File: config.mk
export PLATFORM = asap7
export DESIGN_NAME = bin_bcd_seq
export DESIGN_NICKNAME = d
export VERILOG_FILES = /design/src/rtl/bin_bcd_seq.sv
export SDC_FILE = /design/constraint.sdc
export NUM_CORES = 1
export LEC_CHECK = 0
export BUFFER_PORTS_ARGS = -buffer_cell BUFx2_ASAP7_75t_R
export CAP_MARGIN = 20
export CELL_PAD_IN_SITES_DETAIL_PLACEMENT = 1
export CELL_PAD_IN_SITES_GLOBAL_PLACEMENT = 2
export CORE_MARGIN = 1
export CORE_UTILIZATION = 38
export CORNER = BC
export CTS_BUF_LIST = BUFx2_ASAP7_75t_R BUFx4_ASAP7_75t_R BUFx8_ASAP7_75t_R
export CTS_CLUSTER_SIZE = 24
export DETAILED_ROUTE_END_ITERATION = 8
export PLACE_DENSITY = 0.77
export SETUP_SLACK_MARGIN = 10.0
export SYNTH_ARGS = -nofsm -noshare
export SYNTH_HDL_FRONTEND = slang
export SYNTH_SLANG_ARGS = --single-unit
export TNS_END_PERCENT = 100
File: constraint.sdc
# times in ps, capacitances in fF
create_clock -name clk -period 185 [get_ports clk]
set_input_delay 37 -clock clk [delete_from_list [all_inputs] [get_ports clk]]
set_output_delay 37 -clock clk [all_outputs]
set_load 10 [all_outputs]
File: src/rtl/bin_bcd_seq.sv
// Sequential binary-to-BCD converter using shift-add-3, one input bit per clock.
// The control unit drives a 4-phase en/rdy handshake; the BCD result holds between conversions.
module bin_bcd_seq #(
  parameter int IN_W   = 12,
  parameter int DIGITS = 4
) (
  input  logic                  clk,
  input  logic                  rst,
  input  logic                  en,
  input  logic [IN_W-1:0]       count,
  output logic [4*DIGITS-1:0]   BCD,
  output logic                  rdy,
  output logic                  busy
);

  localparam int BW = 4 * DIGITS;
  localparam int CW = $clog2(IN_W + 1);

  typedef enum logic [1:0] {IDLE, SHIFT, DONE} state_t;

  state_t          state;
  logic [IN_W-1:0] bin_sr;
  logic [BW-1:0]   scratch;
  logic [BW-1:0]   adj;
  logic [BW-1:0]   nxt;
  logic [CW-1:0]   cnt;

  // Add-3 on every digit in parallel, then shift the next binary MSB in
  always_comb begin
    adj = scratch;
    for (int unsigned i = 0; i < DIGITS; i++) begin
      if (scratch[4*i +: 4] >= 4'd5)
        adj[4*i +: 4] = scratch[4*i +: 4] + 4'd3;
    end
    nxt = {adj[BW-2:0], bin_sr[IN_W-1]};
  end

  always_ff @(posedge clk or negedge rst) begin
    if (!rst) begin
      state   <= IDLE;
      bin_sr  <= '0;
      scratch <= '0;
      cnt     <= '0;
      BCD     <= '0;
      rdy     <= 1'b0;
      busy    <= 1'b0;
    end else begin
      case (state)
        IDLE: begin
          rdy  <= 1'b0;
          busy <= 1'b0;
          if (en) begin
            bin_sr  <= count;
            scratch <= '0;
            cnt     <= '0;
            busy    <= 1'b1;
            state   <= SHIFT;
          end
        end
        SHIFT: begin
          scratch <= nxt;
          bin_sr  <= {bin_sr[IN_W-2:0], 1'b0};
          cnt     <= cnt + 1'b1;
          // Final iteration publishes the shifted value directly
          if (cnt == CW'(IN_W - 1)) begin
            BCD   <= nxt;
            busy  <= 1'b0;
            rdy   <= 1'b1;
            state <= DONE;
          end
        end
        DONE: begin
          if (!en) begin
            rdy   <= 1'b0;
            state <= IDLE;
          end
        end
        default: state <= IDLE;
      endcase
    end
  end

endmodule
File: asap7_excerpts/config.mk
# From asap7/config.mk (excerpt)
# A value set with ?= is a default, which the design's own settings replace.
export DONT_USE_CELLS          = *x1p*_ASAP7* *xp*_ASAP7*
export DONT_USE_CELLS          += SDF* ICG*
export IO_PLACER_H             ?= M4
export IO_PLACER_V             ?= M5
export MIN_ROUTING_LAYER       ?= M2
export MIN_CLK_ROUTING_LAYER   ?= M4
export MAX_ROUTING_LAYER       ?= M7
File: asap7_excerpts/tech.lef
# From asap7/lef/asap7_tech_1x_201209.lef (excerpt)
LAYER M1
  TYPE ROUTING ;
  DIRECTION VERTICAL ;
  PITCH 0.036 ;
  WIDTH 0.018 ;
END M1
LAYER M2
  TYPE ROUTING ;
  DIRECTION HORIZONTAL ;
  WIDTH 0.018 ;
  PITCH 0.045 0.036 ;
END M2
LAYER M3
  TYPE ROUTING ;
  DIRECTION VERTICAL ;
  PITCH 0.036 ;
  WIDTH 0.018 ;
END M3
LAYER M4
  TYPE ROUTING ;
  DIRECTION HORIZONTAL ;
  PITCH 0.048 ;
  WIDTH 0.024 ;
END M4
LAYER M5
  TYPE ROUTING ;
  DIRECTION VERTICAL ;
  PITCH 0.048 ;
  WIDTH 0.024 ;
END M5
LAYER M6
  TYPE ROUTING ;
  DIRECTION HORIZONTAL ;
  PITCH 0.064 ;
  WIDTH 0.032 ;
END M6
LAYER M7
  TYPE ROUTING ;
  DIRECTION VERTICAL ;
  PITCH 0.064 ;
  WIDTH 0.032 ;
  TYPE ROUTING ;
  DIRECTION VERTICAL ;
END M7
# From asap7/lef/asap7sc7p5t_28_R_1x_220121a.lef (excerpt)
SITE asap7sc7p5t
  CLASS CORE ;
  SIZE 0.054 BY 0.270 ;
END asap7sc7p5t
File: asap7_excerpts/setRC.tcl
# From asap7/setRC.tcl (excerpt)
# Resistance in kohm and capacitance in fF, per um of wire. Final timing uses extracted values instead.
set_layer_rc -layer M2 -resistance 4.62311E-02 -capacitance 1.84542E-01
set_layer_rc -layer M3 -resistance 3.63251E-02 -capacitance 1.53955E-01
set_layer_rc -layer M4 -resistance 2.03083E-02 -capacitance 1.89434E-01
set_layer_rc -layer M5 -resistance 1.93005E-02 -capacitance 1.71593E-01
set_layer_rc -layer M6 -resistance 1.18619E-02 -capacitance 1.76146E-01
set_layer_rc -layer M7 -resistance 1.25311E-02 -capacitance 1.47030E-01
set_wire_rc -signal -resistance 3.23151E-02 -capacitance 1.73323E-01
set_wire_rc -clock -resistance 5.13971E-02 -capacitance 1.44549E-01
File: asap7_excerpts/cells.lib
/* An excerpt, not the whole library; the values are those that the flow read. Cells: for some kinds
   of gate, the type with the most total area after synthesis of run 1. Some cells of the worst
   setup path after synthesis of run 1 are included. Delay tables are given for some arcs of that
   path. Units and nominal conditions, the same in each file, are given once. Everything else is
   left out. */
/* asap7/lib/NLDM/asap7sc7p5t_AO_RVT_FF_nldm_211120.lib.gz */
library (asap7sc7p5t_AO_RVT_FF_nldm_211120) {
  delay_model : table_lookup;
  capacitive_load_unit (1,ff);
  leakage_power_unit : "1pW";
  time_unit : "1ps";
  voltage_unit : "1V";
  input_threshold_pct_fall : 50;
  input_threshold_pct_rise : 50;
  nom_temperature : 0;
  nom_voltage : 0.77;
  output_threshold_pct_fall : 50;
  output_threshold_pct_rise : 50;
  slew_lower_threshold_pct_fall : 10;
  slew_lower_threshold_pct_rise : 10;
  slew_upper_threshold_pct_fall : 90;
  slew_upper_threshold_pct_rise : 90;
  operating_conditions (PVT_0P77V_0C) {
    process : 1;
    temperature : 0;
    voltage : 0.77;
  }
  cell (AOI21x1_ASAP7_75t_R) {
    area : 0.11664;
    leakage_power () {
      value : 80.7926;
    }
    pin (Y) {
      direction : output;
      function : "(!A1 * !B) + (!A2 * !B)";
    }
    pin (A1) {
      direction : input;
      capacitance : 1.23979;
      rise_capacitance : 1.22328;
      fall_capacitance : 1.23979;
    }
    pin (A2) {
      direction : input;
      capacitance : 1.08977;
      rise_capacitance : 1.08884;
      fall_capacitance : 1.08977;
    }
    pin (B) {
      direction : input;
      capacitance : 1.24162;
      rise_capacitance : 1.24162;
      fall_capacitance : 1.23913;
    }
  }
}
/* asap7/lib/NLDM/asap7sc7p5t_INVBUF_RVT_FF_nldm_220122.lib.gz */
library (asap7sc7p5t_INVBUF_RVT_FF_nldm_211120) {
  lu_table_template (delay_template_7x7_x1) {
    variable_1 : input_net_transition;
    variable_2 : total_output_net_capacitance;
  }
  cell (BUFx12f_ASAP7_75t_R) {
    area : 0.26244;
    pin (Y) {
      direction : output;
      function : "A";
      timing () {
        related_pin : "A";
        timing_sense : positive_unate;
        timing_type : combinational;
        cell_fall (delay_template_7x7_x1) {
          index_1 ("5, 10, 20, 40, 80, 160, 320");
          index_2 ("5.76, 11.52, 23.04, 46.08, 92.16, 184.32, 368.64");
          values ( \
            "12.252, 13.9989, 16.9135, 22.1278, 31.9075, 51.2091, 89.6831", \
            "13.8548, 15.603, 18.5397, 23.7199, 33.5404, 52.8436, 91.3182", \
            "16.8647, 18.6264, 21.5805, 26.7748, 36.5894, 55.8234, 94.3049", \
            "21.2243, 23.0763, 26.1282, 31.413, 41.3017, 60.529, 99.0054", \
            "27.3667, 29.3252, 32.5475, 37.9913, 47.9343, 67.343, 105.668", \
            "35.987, 38.1467, 41.6004, 47.2449, 57.2506, 76.5994, 115.15", \
            "48.4865, 50.9096, 54.6943, 60.816, 71.0482, 90.4158, 128.824" \
          );
        }
      }
    }
    pin (A) {
      direction : input;
      capacitance : 2.60175;
      rise_capacitance : 2.60175;
      fall_capacitance : 2.59691;
    }
  }
  cell (INVx1_ASAP7_75t_R) {
    area : 0.04374;
    leakage_power () {
      value : 32.6162;
    }
    pin (Y) {
      direction : output;
      function : "!A";
    }
    pin (A) {
      direction : input;
      capacitance : 0.683716;
      rise_capacitance : 0.683678;
      fall_capacitance : 0.683716;
    }
  }
}
/* asap7/lib/NLDM/asap7sc7p5t_OA_RVT_FF_nldm_211120.lib.gz */
library (asap7sc7p5t_OA_RVT_FF_nldm_211120) {
  cell (OAI22x1_ASAP7_75t_R) {
    area : 0.1458;
    leakage_power () {
      value : 120.078;
    }
    pin (Y) {
      direction : output;
      function : "(!A1 * !A2) + (!B1 * !B2)";
    }
    pin (A1) {
      direction : input;
      capacitance : 1.19764;
      rise_capacitance : 1.18129;
      fall_capacitance : 1.19764;
    }
    pin (A2) {
      direction : input;
      capacitance : 1.33519;
      rise_capacitance : 1.33519;
      fall_capacitance : 1.33423;
    }
    pin (B1) {
      direction : input;
      capacitance : 1.10439;
      rise_capacitance : 1.10301;
      fall_capacitance : 1.10439;
    }
    pin (B2) {
      direction : input;
      capacitance : 1.24926;
      rise_capacitance : 1.24926;
      fall_capacitance : 1.23281;
    }
  }
}
/* asap7/lib/NLDM/asap7sc7p5t_SIMPLE_RVT_FF_nldm_211120.lib.gz */
library (asap7sc7p5t_SIMPLE_RVT_FF_nldm_250407) {
  lu_table_template (delay_template_7x7) {
    variable_1 : input_net_transition;
    variable_2 : total_output_net_capacitance;
  }
  cell (AND2x4_ASAP7_75t_R) {
    area : 0.1458;
    pin (Y) {
      direction : output;
      function : "(A * B)";
      timing () {
        related_pin : "B";
        timing_sense : positive_unate;
        timing_type : combinational;
        cell_fall (delay_template_7x7) {
          index_1 ("5, 10, 20, 40, 80, 160, 320");
          index_2 ("2.88, 5.76, 11.52, 23.04, 46.08, 92.16, 184.32");
          values ( \
            "13.4097, 15.6306, 19.4285, 26.3921, 39.9107, 66.7914, 120.504", \
            "15.0591, 17.2763, 21.0805, 28.056, 41.5883, 68.4676, 122.182", \
            "18.1853, 20.4022, 24.2237, 31.2055, 44.7275, 71.606, 125.311", \
            "22.8465, 25.1844, 29.1194, 36.151, 49.6807, 76.5876, 130.276", \
            "29.4255, 31.9446, 36.0334, 43.1891, 56.745, 83.6354, 137.277", \
            "38.9114, 41.6978, 46.0951, 53.4062, 66.9431, 93.8218, 147.538", \
            "52.9285, 56.0654, 60.989, 68.76, 82.4156, 109.209, 162.919" \
          );
        }
      }
    }
    pin (A) {
      direction : input;
      capacitance : 1.12829;
      rise_capacitance : 1.12829;
      fall_capacitance : 1.10568;
    }
    pin (B) {
      direction : input;
      capacitance : 1.0873;
      rise_capacitance : 1.08537;
      fall_capacitance : 1.0873;
    }
  }
}
/* asap7/lib/NLDM/asap7sc7p5t_SEQ_RVT_FF_nldm_220123.lib */
library (asap7sc7p5t_SEQ_RVT_FF_nldm_220123) {
  lu_table_template (delay_template_7x7) {
    variable_1 : input_net_transition;
    variable_2 : total_output_net_capacitance;
  }
  cell (DFFASRHQNx1_ASAP7_75t_R) {
    area : 0.37908;
    leakage_power () {
      value : 190.671;
    }
    pin (QN) {
      direction : output;
      function : "IQN";
      timing () {
        related_pin : "CLK";
        timing_sense : non_unate;
        timing_type : rising_edge;
        cell_fall (delay_template_7x7) {
          index_1 ("5, 10, 20, 40, 80, 160, 320");
          index_2 ("0.72, 1.44, 2.88, 5.76, 11.52, 23.04, 46.08");
          values ( \
            "36.5224, 40.4407, 46.7566, 56.3899, 71.9257, 99.6584, 153.253", \
            "38.0546, 41.9779, 48.2945, 57.9249, 73.4601, 101.169, 154.744", \
            "40.8568, 44.7739, 51.0991, 60.73, 76.2625, 103.966, 157.508", \
            "45.0069, 48.9207, 55.2367, 64.8754, 80.4174, 108.155, 161.747", \
            "50.5199, 54.4289, 60.7485, 70.3828, 85.9414, 113.695, 167.257", \
            "57.7569, 61.6462, 67.9493, 77.5765, 93.1119, 120.851, 174.49", \
            "66.8251, 70.6945, 76.9778, 86.5942, 102.135, 129.85, 183.41" \
          );
        }
      }
    }
    pin (CLK) {
      direction : input;
      capacitance : 0.503152;
      rise_capacitance : 0.503152;
      fall_capacitance : 0.502958;
    }
    pin (D) {
      direction : input;
      capacitance : 0.623429;
      rise_capacitance : 0.623429;
      fall_capacitance : 0.620511;
    }
    pin (RESETN) {
      direction : input;
      capacitance : 0.802909;
      rise_capacitance : 0.802909;
      fall_capacitance : 0.800303;
    }
    pin (SETN) {
      direction : input;
      capacitance : 1.16446;
      rise_capacitance : 1.16211;
      fall_capacitance : 1.16446;
    }
    ff (IQN,IQNN) {
      clear : "!SETN";
      clocked_on : "CLK";
      next_state : "!D";
      preset : "!RESETN";
    }
  }
}
Yosys cells after proc, flatten, opt, wreduce, memory -nomap -nowiden:

Cells that the tools add are included.

* input port bits: 15
* flip-flop bits (word level): 52
* output and inout port bits: 18
* logic and storage cells: 50

* reduce and logical (&&, ||, !) cells: 8
* mux-type cells: 20
* magnitude comparators: 4
* eq/ne operators: 6
* $add $sub $neg: 5

Operators with widths (count)
* $pmux 16 s2: 1
* $pmux 12 s2: 1
* $ge 4x3->1 const B: 4
* $mux 16: 1
* $mux 4: 4
* $add 4x2->4 const B: 3
* $mux 12: 1
* $pmux 4 s2: 1
* $mux 2: 3
* $ne 2x2->1 const B: 3
* $pmux 2 s3: 1
* $reduce_and 2->1: 3
* $reduce_and 3->1: 2
* $add 4x1->4 const B: 1
* $eq 4x4->1 const B: 1
* $mux 1: 4
* $add 3x2->3 const B: 1
* $mux 3: 1
* $pmux 1 s3: 1
* $reduce_bool 3->1: 1
* $eq 2x1->1 const B: 1
* $eq 2x2->1 const B: 1
* $logic_not 2->1: 1
* $pmux 1 s2: 1
* $reduce_bool 2->1: 1

Logic depth before layout (Yosys ltp):

Gate-level depths: netlist of run 1.

* depth after elaboration: 3
* mapped depth: 7
* gate-level depth less buffers: 4

Least setup slack after synthesis of run 1:

No wires, ideal clock.

* path type: register to register
* start point: reg cnt[0]
* end point: reg BCD[7]
* buffers on the path: 2
* clock period less this slack: 178.9 ps
* slack: 6.1 ps
* stages on the path, launching flop included: 7
* library setup time: 15.1 ps
* data required time: 169.9 ps
* arrival time: 163.8 ps
* path through: DFFASRHQNx1 -> OR2x2 -> OR5x1 -> BUFx6f -> BUFx12f -> AND2x4 -> AOI21x1

* longest elaborated chain between the ends: 2

Ends and longest elaborated chain
* start, declared: RTL line 26 `logic [CW-1:0] cnt;`
* start signal, assigned: RTL line 63 `cnt <= cnt + 1'b1;`
* $eq 4x4->1: RTL line 65 `if (cnt == CW'(IN_W - 1)) begin`
* $reduce_and 2->1 (no line)
* end signal, assigned: RTL line 66 `BCD <= nxt;`
* end, declared: RTL line 11 `output logic [4*DIGITS-1:0] BCD,`

No other way between the ends.
A chain may end at the register's enable or synchronous reset.

Worst setup path in the final report of run 1:

* start point: reg state[1]
* end point: reg BCD[13]

* longest elaborated chain between the ends: 2

Ends and longest elaborated chain
* start, declared: RTL line 21 `state_t state;`
* start signal, assigned: RTL line 40 `state <= IDLE;`
* start signal, assigned: RTL line 57 `state <= SHIFT;`
* start signal, assigned: RTL line 69 `state <= DONE;`
* $eq 2x1->1: RTL line 48 `case (state)`
* $reduce_and 2->1 (no line)

No other way between the ends.

The excerpt's cells in the synthesized netlist of run 1:

Cells by type
* DFFASRHQNx1: count 52, total area 19.712 um^2
* AOI21x1: count 23, total area 2.683 um^2
* OAI22x1: count 17, total area 2.479 um^2
* INVx1: count 38, total area 1.662 um^2
* BUFx12f: count 1, total area 0.262 um^2
* AND2x4: count 1, total area 0.146 um^2
* types not in the excerpt (23): count 127, total area 12.597 um^2
* total: count 259, total area 39.541 um^2

Cell delays on the worst setup path before layout of run 1:

No wires, ideal clock.

* path type: register to register
* launch clock arrival: 0.0 ps

Arcs
* DFFASRHQNx1: timing arc CLK to QN, transitions rise to fall, input transition 0.0 ps, fanout 6, load capacitance 5.20 fF, cell delay 53.0 ps, output arrival 53.0 ps
* OR2x2: timing arc A to Y, transitions fall to fall, input transition 37.8 ps, fanout 2, load capacitance 1.20 fF, cell delay 22.7 ps, output arrival 75.7 ps
* OR5x1: timing arc E to Y, transitions fall to fall, input transition 8.1 ps, fanout 1, load capacitance 1.33 fF, cell delay 34.7 ps, output arrival 110.4 ps
* BUFx6f: timing arc A to Y, transitions fall to fall, input transition 14.9 ps, fanout 10, load capacitance 7.79 fF, cell delay 17.5 ps, output arrival 127.8 ps
* BUFx12f: timing arc A to Y, transitions fall to fall, input transition 10.2 ps, fanout 10, load capacitance 9.85 fF, cell delay 15.2 ps, output arrival 143.0 ps
* AND2x4: timing arc B to Y, transitions fall to fall, input transition 8.5 ps, fanout 1, load capacitance 1.24 fF, cell delay 13.3 ps, output arrival 156.3 ps
* AOI21x1: timing arc B to Y, transitions fall to rise, input transition 5.5 ps, fanout 1, load capacitance 0.62 fF, cell delay 7.4 ps, output arrival 163.8 ps

* arrival time: 163.8 ps
* data required time: 169.9 ps
* slack: 6.1 ps

==> results.yml, run 1 <==
clock_network:
  clkSlewWorstSetupHoldPaths_ps: 34
  cts-resized-gates: 0
  cts_max_level: 2
  cts_buffers: 5
  cts_setup_buffers: 0
  cts.sink_count: 52
  clk_latency_ps: 43
  ctsRootBufferMaster: "BUFx2"
  cts_buffer_depth: 2
  cts_tree: "done"
power_and_ir_drop:
  vdd_drop_max_mv: 11.1
  power_density_mw_per_mm2: 52800
  p_leak_nw: 21.1
cells_and_area:
  areaGrowthSynthToFinish_pct: 19.9
  final_core_util_pct: 46.8
  diodes: 0
  final_cell_mix: "DFFASRHQNx1 (52), TIEHIx1 (52), BUFx2 (39), INVx1 (38), AOI21x1 (23)"
  drive_above_1_share_pct: 31.3
  final_nets: 369
synthesis:
  synthCells: 259
  synth.area.top_cells: "DFFASRHQNx1 (50%), AOI21x1 (6.8%), OAI22x1 (6.3%)"
  avgSynthCellArea_um2: 0.153
  syn_area_um2: 39.5
  synth_area_leader_cell: "DFFASRHQNx1"
  ys_warn_count: 1
  yosys.area.top_type_share_pct: 49.9
  yosysUniqueCellTypes: 29
  synth_seq_cells: 52
  ys_seq_area_share_pct: 49.9
route:
  drt_iter0_markers: 56
  wirelength_um: 708
  wl_per_cell_um: 1.65
  wl_m3_um: 362
  drc: 0
  vias: 2582
  drt_pre_antenna_iters: 3
  m2_length_um: 278
  dr_wl_m4_um: 43
  viasPerCell: 6.02
  ant_nets: 0
sta:
  fin_crit_sh_pct: 92.4
  max_slew_margin_pct: 79.7
  skew_ps: 4.44
  rsz0062_at_grt: "true"
  fin_crit_ps: 171
  drv_slew: 0
  worstMarginPinSlew_ps: 64.9
  fmax_mhz: 5850
  hold_viol: 0
  timing.setup.tns_ps: 0
  setup_viol: 0
floorplan:
  io_pins: 33
  die_x_um: 12.2
  start_util_pct: 39.0
  fp.dieH_um: 12.2
  core_um2: 101
  die-area_um2: 149
  std_cell_rows: 37
setup_path:
  crit_slowest_cell: "DFFASRHQNx1"
  cp_cell_sequence: "INVx3 -> OR5x1 -> BUFx6f -> AND2x2 -> AOI21x1"
  cp_max_fo: 19
  max_stage_delay_ps: 62
  critPathLaunchType: "flip-flop"
  cp.required_ps: 214
  worstPathArrival_ps: 200
  crit_type: "flip-flop to flip-flop"
  worst_setup_path_end_kind: "flip-flop"
global_routing:
  grtUsagem2_pct: 13.5
  grt-ovfl-total: 0
  use_m3_pct: 12.6
  busiest_layer: "M2"
  use_m4_pct: 2.00
  grt_pass1_wl_um: 1200
  grt_max_degree: 24
  first_global_vias: 2540
  track_usage_pct: 6.12
run:
  drv_cap: 0
placement:
  numPortBuffers: 32
  routabilityCongestion: 0.493
  hpwl_um: 525
run_status:
  status: "completed"
hold_path:
  min_path_type: "primary input to asynchronous set/reset pin"
-- synthesized netlist by cell type, drive strengths merged --
cell type and instances:
OR2 2, NOR2 8, DFFASRHQN 52, AND2 12
OA21 16, TIEHI 1, AO22 1, AOI21 23
NAND2 13, OA211 13, OAI21 5, AND5 1
INV 40, OAI22 17, AO21 18, OR5 1
AND3 2, BUF 15, XNOR2 4, OR3 12
NAND3 3
-- path summary, 6_finish.rpt --
path / start / endpoint / slack [ps] / cells past startpoint
worst min-delay path: rst / BCD[5]$_DFFE_PN0P_ / 7 / 2
max in group asynchronous: rst / bin_sr[1]$_DFFE_PN0P_ / 123 / 3
worst max-delay path: state[1]$_DFFE_PN0P_ / BCD[13]$_DFFE_PN0P_ / 14 / 5
worst max register to register: state[1]$_DFFE_PN0P_ / BCD[13]$_DFFE_PN0P_ / 14 / 5
min in group clk: en / state[0]$_DFFE_PN0P_ / 14 / 3
worst min register to register: bin_sr[3]$_DFFE_PN0P_ / bin_sr[3]$_DFFE_PN0P_ / 39 / 1
-- worst max-delay path: cells and delay by family (launching register included) --
kind | cells | cell delay, ps
AO/OA/AOI/OAI | 1 | 8
AND/OR/NAND/NOR | 2 | 55
flip-flops | 1 | 62
buffers and inverters | 2 | 29
-- area by class of cell --
class                   instances  area [um2]
clock buffers                   7       0.714
tie cells                      52        2.27
fillers                       684        54.0
clock inverters                 1      0.0729
multi-input cells             151        16.4
well taps                      74        2.16
flip-flops and latches         52        19.7
repair buffers                 52        4.29
inverters                      40        1.81
-- power by group --
part	leakage, nW	internal, mW	switching [mW]
Clock	0.571	0.0890	0.135
Sequential	5.87	0.679	0.183
Combinational	14.7	0.611	0.807
-- cell families (layout without fill, tap and decap cells) --
logic type | Yosys count | after routing | synth area share [%]
XOR/XNOR | 4 | 4 | 1.62
AO/OA/AOI/OAI | 93 | 93 | 26.8
buffers and inverters | 55 | 100 | 8.55
flip-flops | 52 | 52 | 49.9
AND/OR/NAND/NOR | 54 | 54 | 13.1
other | 1 | 52 | 0.111
-- through the flow --
step	area (um2)	cells	hold slack, ps	setup slack (ps)	power (mW)
detailed placement	46.5	419	38.9	19.2	2.31
global placement	46.5	419	38.4	22.1	2.29
global route	47.4	429	3.78	9.04	2.60
floorplan	41.8	310	20.1	8.25	2.09
finish	47.4	429	7.37	14.1	2.50
CTS	47.4	428	0.482	13.5	2.53
-- flip-flops by register name, summed over array words and instances, names as in the netlist --
| register | flops |
|---|---|
| rdy | 1 |
| BCD | 16 |
| busy | 1 |
| bin_sr | 12 |
| scratch | 16 |
| state | 2 |
| cnt | 4 |
-- timing repair --
| action | in CTS | in global routing |
|---|---|---|
| hold buffers | 1 | 1 |
| setup endpoints to repair | 0 | 5 |
| endpoints found under the hold margin | 16 | 1 |
-- layer usage --
| layer | vias to the layer above | part of all wire [%] |
|---|---|---|
| M7 | - | 0 |
| M6 | 0 | 0 |
| M5 | 0 | 3.2 |
| M4 | 23 | 6.1 |
| M3 | 90 | 51 |
| M2 | 1464 | 39 |
| M1 | 1005 | - |
(Power assumes the default switching activity.)
==> inputs of run 2 (changes only) <==
--- a/config.mk
+++ b/config.mk
@@ -15,6 +15,7 @@
 export CTS_BUF_LIST = BUFx2_ASAP7_75t_R BUFx4_ASAP7_75t_R BUFx8_ASAP7_75t_R
 export CTS_CLUSTER_SIZE = 24
 export DETAILED_ROUTE_END_ITERATION = 8
+export MAX_ROUTING_LAYER = M5
 export PLACE_DENSITY = 0.77
 export SETUP_SLACK_MARGIN = 10.0
 export SYNTH_ARGS = -nofsm -noshare
==> run 2 against run 1 <==
Hold slack gained 0.57 ps. Sequential power hardly changed. Flip-flop and latch count unchanged. Cell count did not move. Fmax rose by 0.10%. Critical path depth did not move. Clock-buffer cell count shrank 1. Largest power group unchanged.
==> results.yml, run 2 (synthesis gave the netlist of run 1 again) <==
run_status:
  status: "completed"
floorplan:
  io_pins: 33
  die_x_um: 12.2
  core_um2: 101
  die-area_um2: 149
  fp.dieH_um: 12.2
  std_cell_rows: 37
  start_util_pct: 39.0
sta:
  drv_slew: 0
  setup_viol: 0
  skew_ps: 4.23
  fin_crit_sh_pct: 92.3
  timing.setup.tns_ps: 0
  rsz0062_at_grt: "true"
  hold_viol: 0
  max_slew_margin_pct: 79.4
  worstMarginPinSlew_ps: 65.9
  fin_crit_ps: 171
  fmax_mhz: 5860
global_routing:
  grt-ovfl-total: 0
  grt_max_degree: 24
  use_m4_pct: 1.76
  use_m3_pct: 12.6
  busiest_layer: "M2"
  grt_pass1_wl_um: 1200
  track_usage_pct: 8.02
  grtUsagem2_pct: 13.9
  first_global_vias: 2513
cells_and_area:
  final_cell_mix: "DFFASRHQNx1 (52), TIEHIx1 (52), BUFx2 (40), INVx1 (38), AOI21x1 (23)"
  diodes: 0
  areaGrowthSynthToFinish_pct: 19.5
  final_nets: 370
  drive_above_1_share_pct: 31.3
  design_area_um2: 47.3
  reg_top3: "BCD: 16 flops, scratch: 16 flops, bin_sr: 12 flops"
  final_cell_count_no_fill: 429
hold_path:
  min_path_type: "primary input to asynchronous set/reset pin"
power_and_ir_drop:
  power_density_mw_per_mm2: 52100
  p_leak_nw: 21.0
  power_mw: 2.46
  vdd_drop_max_mv: 13.3
route:
  drt_iter0_markers: 39
  wirelength_um: 717
  drc: 0
  wl_per_cell_um: 1.67
  ant_nets: 0
  drt_pre_antenna_iters: 2
  viasPerCell: 6.11
  vias: 2622
setup_path:
  critPathLaunchType: "flip-flop"
  r2r_slack_ps: 14
  worst_setup_path_end_kind: "flip-flop"
  max_stage_delay_ps: 60
  r2r_end: "BCD[2]$_DFFE_PN0P_"
  worstPathArrival_ps: 199
  crit_type: "flip-flop to flip-flop"
  cp_cell_sequence: "INVx3 -> OR5x1 -> BUFx6f -> AND2x2 -> AOI21x1"
  cp_max_fo: 19
  cp.required_ps: 214
  cp-endpoint: "BCD[2]$_DFFE_PN0P_"
  rr_startpoint: "state[1]$_DFFE_PN0P_"
  reg2reg_depth: 5
  crit_slowest_cell: "DFFASRHQNx1"
  startpoint: "state[1]$_DFFE_PN0P_"
placement:
  numPortBuffers: 32
  routabilityCongestion: 0.517
  hpwl_um: 528
  dp_cells: 419
  dpl_cell_area_um2: 46.5
clock_network:
  clkSlewWorstSetupHoldPaths_ps: 32
  cts_max_level: 2
  cts_buffers: 5
  cts.sink_count: 52
  ctsRootBufferMaster: "BUFx2"
  cts_tree: "done"
  clk_latency_ps: 42
  cts_buffer_depth: 2
run:
  drv_cap: 0
run 2: layer usage:
layer | up-vias | routed length, um
M1 | 1006 | -
M2 | 1510 | 296
M3 | 81 | 364
M4 | 25 | 34
M5 | 0 | 21
M6 | 0 | 0
M7 | - | 0
run 2: repair_timing:
item / CTS / global route
setup buffers: 0 / 1
hold buffers: 1 / 1
setup endpoints to repair: 0 / 6
resized for setup: 0 / 1
hold endpoints to repair: 16 / 1
run 2: worst min path at each step:
stage	slack, ps	from	end
after floorplan	20	rst	BCD[0]$_DFFE_PN0P_
after global placement	38	bin_sr[3]$_DFFE_PN0P_	bin_sr[3]$_DFFE_PN0P_
after detailed placement	39	bin_sr[3]$_DFFE_PN0P_	bin_sr[3]$_DFFE_PN0P_
after CTS	2	count[0]	bin_sr[0]$_DFFE_PN0P_
after global routing	6	rst	scratch[5]$_DFFE_PN0P_
final	8	rst	BCD[5]$_DFFE_PN0P_
run 2: area by class of cell:
type / instances / area [um2]
fill: 663 / 54.2
clock buffer: 6 / 0.437
timing repair buffer: 53 / 4.40
tie: 52 / 2.27
inverter: 40 / 1.81
sequential: 52 / 19.7
tap: 74 / 2.16
clock inverter: 1 / 0.0583
multi-input combinational: 151 / 16.4
run 2: power breakdown:
part | leakage (nW) | internal [mW] | switching [mW]
registers | 5.87 | 0.679 | 0.183
clock network | 0.294 | 0.0458 | 0.130
logic | 14.9 | 0.614 | 0.810
run 2: worst max-delay path, delay by kind of cell, from the launching register on:
| family | cells | cell delay, ps |
|---|---|---|
| AO/OA/AOI/OAI | 1 | 8 |
| flip-flops | 1 | 60 |
| buffers and inverters | 2 | 28 |
| AND/OR/NAND/NOR | 2 | 55 |
run 2: metrics by stage:
stage	worst slack, ps	hold WS (ps)	util [%]
3_5_place_dp	20.2	38.7	45.8
6_report	14.3	7.94	46.6
3_3_place_gp	22.0	38.4	45.8
5_1_grt	9.98	5.96	46.6
2_1_floorplan	8.25	20.1	-
4_1_cts	14.7	1.85	46.4
==> inputs of run 3 (changes only) <==
--- a/config.mk
+++ b/config.mk
@@ -5,18 +5,18 @@
 export SDC_FILE = /design/constraint.sdc
 export NUM_CORES = 1
 export LEC_CHECK = 0
-export BUFFER_PORTS_ARGS = -buffer_cell BUFx2_ASAP7_75t_R
 export CAP_MARGIN = 20
 export CELL_PAD_IN_SITES_DETAIL_PLACEMENT = 1
 export CELL_PAD_IN_SITES_GLOBAL_PLACEMENT = 2
 export CORE_MARGIN = 1
-export CORE_UTILIZATION = 38
+export CORE_UTILIZATION = 40
 export CORNER = BC
 export CTS_BUF_LIST = BUFx2_ASAP7_75t_R BUFx4_ASAP7_75t_R BUFx8_ASAP7_75t_R
 export CTS_CLUSTER_SIZE = 24
 export DETAILED_ROUTE_END_ITERATION = 8
+export DONT_BUFFER_PORTS = 1
 export MAX_ROUTING_LAYER = M5
-export PLACE_DENSITY = 0.77
+export PLACE_DENSITY = 0.76
 export SETUP_SLACK_MARGIN = 10.0
 export SYNTH_ARGS = -nofsm -noshare
 export SYNTH_HDL_FRONTEND = slang
==> run 3 against run 2 <==
Sequential power is essentially flat. Final area down 4.2%. Cell count down 6.5%. Die area shrank 4.2%. Clock-buffer cell count is 1 lower. Hold slack lost 4.9 ps. Clock power rose by 7%. Clock skew grew 0.35 ps. Global-route usage increased by 0.57 points. Critical endpoint unchanged.
==> results.yml, run 3 (synthesis gave the netlist of run 1 again) <==
setup_path:
  startpoint: "state[0]$_DFFE_PN0P_"
  r2r_slack_ps: 14
  worst_setup_path_end_kind: "flip-flop"
  critPathLaunchType: "flip-flop"
  rr_startpoint: "state[0]$_DFFE_PN0P_"
  r2r_end: "BCD[2]$_DFFE_PN0P_"
  worstPathArrival_ps: 201
  cp_max_fo: 19
  crit_type: "flip-flop to flip-flop"
  cp-endpoint: "BCD[2]$_DFFE_PN0P_"
  cp.required_ps: 215
  reg2reg_depth: 5
cells_and_area:
  drive_above_1_share_pct: 25.8
  reg_top3: "BCD: 16 flops, scratch: 16 flops, bin_sr: 12 flops"
  final_nets: 343
  areaGrowthSynthToFinish_pct: 14.5
  diodes: 0
  final_cell_mix: "DFFASRHQNx1 (52), TIEHIx1 (52), INVx1 (38), AOI21x1 (23), BUFx3 (19)"
floorplan:
  die_x_um: 11.9
  std_cell_rows: 36
  core_um2: 96.1
  fp.dieH_um: 11.9
  io_pins: 33
  start_util_pct: 41.2
  die-area_um2: 143
route:
  dr_wl_m4_um: 36
  wl_per_cell_um: 1.79
  ant_nets: 0
  m2_length_um: 295
  viasPerCell: 6.25
  vias: 2508
  wirelength_um: 718
  wl_m3_um: 362
  drt_pre_antenna_iters: 2
  drt_iter0_markers: 76
  drc: 0
global_routing:
  track_usage_pct: 8.58
  grt_max_degree: 53
  grt_pass1_wl_um: 1200
  grt-ovfl-total: 0
  first_global_vias: 2471
sta:
  fin_crit_ps: 171
  timing.setup.tns_ps: 0
  skew_ps: 4.58
  worstMarginPinSlew_ps: 173
  rsz0062_at_grt: "true"
  hold_viol: 0
  setup_viol: 0
  drv_slew: 0
  fin_hold_ws_ps: 3.00
  max_slew_margin_pct: 45.8
  fin_crit_sh_pct: 92.2
  fmax_mhz: 5860
placement:
  routabilityCongestion: 0.531
  numPortBuffers: 0
  hpwl_um: 490
power_and_ir_drop:
  vdd_drop_max_mv: 11.3
  power_density_mw_per_mm2: 53200
  power_switching_mw: 1.12
  p_clk_share_pct: 7.8
  switching_share_pct: 46.5
  seqPwrFrac_pct: 35.8
  p_leak_nw: 20.1
  combinationalPowerShare_pct: 56.3
  internal_power_mw: 1.29
clock_network:
  clk_latency_ps: 43
  cts_buffers: 5
  cts_max_level: 2
  clkSlewWorstSetupHoldPaths_ps: 35
  cts_buffer_depth: 2
  ctsRootBufferMaster: "BUFx2"
  cts_tree: "done"
  cts.sink_count: 52
run:
  drv_cap: 0
run_status:
  status: "completed"
hold_path:
  worstHoldStart: "en"
  worstHoldPathCells: 2
  min_path_type: "primary input to flip-flop"
## run 3: changes by cell type in the layout (fill, tap and decap cells not counted)
cell	delta
BUFx4f	-1
BUFx3	+5
INVx3	+1
BUFx2	-31
BUFx6f	-1
INVx4	+1
## run 3: worst min-delay path by stage
stage / end
floorplan: BCD[0]$_DFFE_PN0P_
global placement: BCD[6]$_DFFE_PN0P_
detailed placement: BCD[3]$_DFFE_PN0P_
CTS: bin_sr[0]$_DFFE_PN0P_
global route: rdy$_DFFE_PN0P_
finish: rdy$_DFFE_PN0P_
## run 3: worst max-delay path: stages (launching register included)
cell         delay, ps
DFFASRHQNx1         57
BUFx3               20
OR5x1               28
BUFx6f              20
AND2x2              20
AOI21x1              8
## run 3: power by group through the flow
stage / registers, mW / logic [mW] / clock network (mW)
2_1_floorplan: 0.856 / 1.23 / 0
3_3_place_gp: 0.883 / 1.30 / 0
3_5_place_dp: 0.884 / 1.31 / 0
4_1_cts: 0.868 / 1.35 / 0.193
5_1_grt: 0.882 / 1.42 / 0.205
6_report: 0.863 / 1.36 / 0.189
## run 3: cell type report
| cell class | count | area (um2) |
|---|---|---|
| clock inverter | 3 | 0.219 |
| clock buffer | 5 | 0.365 |
| multi-input combinational | 151 | 16.4 |
| tap | 72 | 2.10 |
| tie | 52 | 2.27 |
| sequential | 52 | 19.7 |
| inverter | 40 | 1.81 |
| timing repair buffer | 26 | 2.39 |
| fill | 624 | 50.8 |
## run 3: timing repair
action	4_1_cts	5_1_grt
setup buffers	4	4
pin swaps	0	1
setup endpoints to repair	18	21
hold buffers	3	1
gates resized for setup	0	0
gates cloned	0	0
endpoints found under the hold margin	55	1
## run 3: through the flow
| step | total power, mW | utilization (%) | area (um2) | instances | worst slack [ps] |
|---|---|---|---|---|---|
| after floorplan | 2.09 | - | 41.8 | 310 | 8.25 |
| after global placement | 2.19 | 45.5 | 43.7 | 381 | 13.7 |
| after detailed placement | 2.20 | 45.5 | 43.7 | 381 | 12.1 |
| after CTS | 2.41 | 46.7 | 44.8 | 396 | 11.9 |
| after global routing | 2.51 | 47.1 | 45.3 | 401 | 8.71 |
| final | 2.41 | 47.1 | 45.3 | 401 | 14.4 |
## run 3: routing by layer
metal | share of wire (%) | up-vias | track usage, %
M7 | 0 | - | -
M6 | 0 | 0 | -
M4 | 5.0 | 20 | 1.81
M5 | 3.3 | 0 | 1.67
M2 | 41 | 1449 | 14.7
M3 | 50 | 86 | 13.9
M1 | - | 953 | -
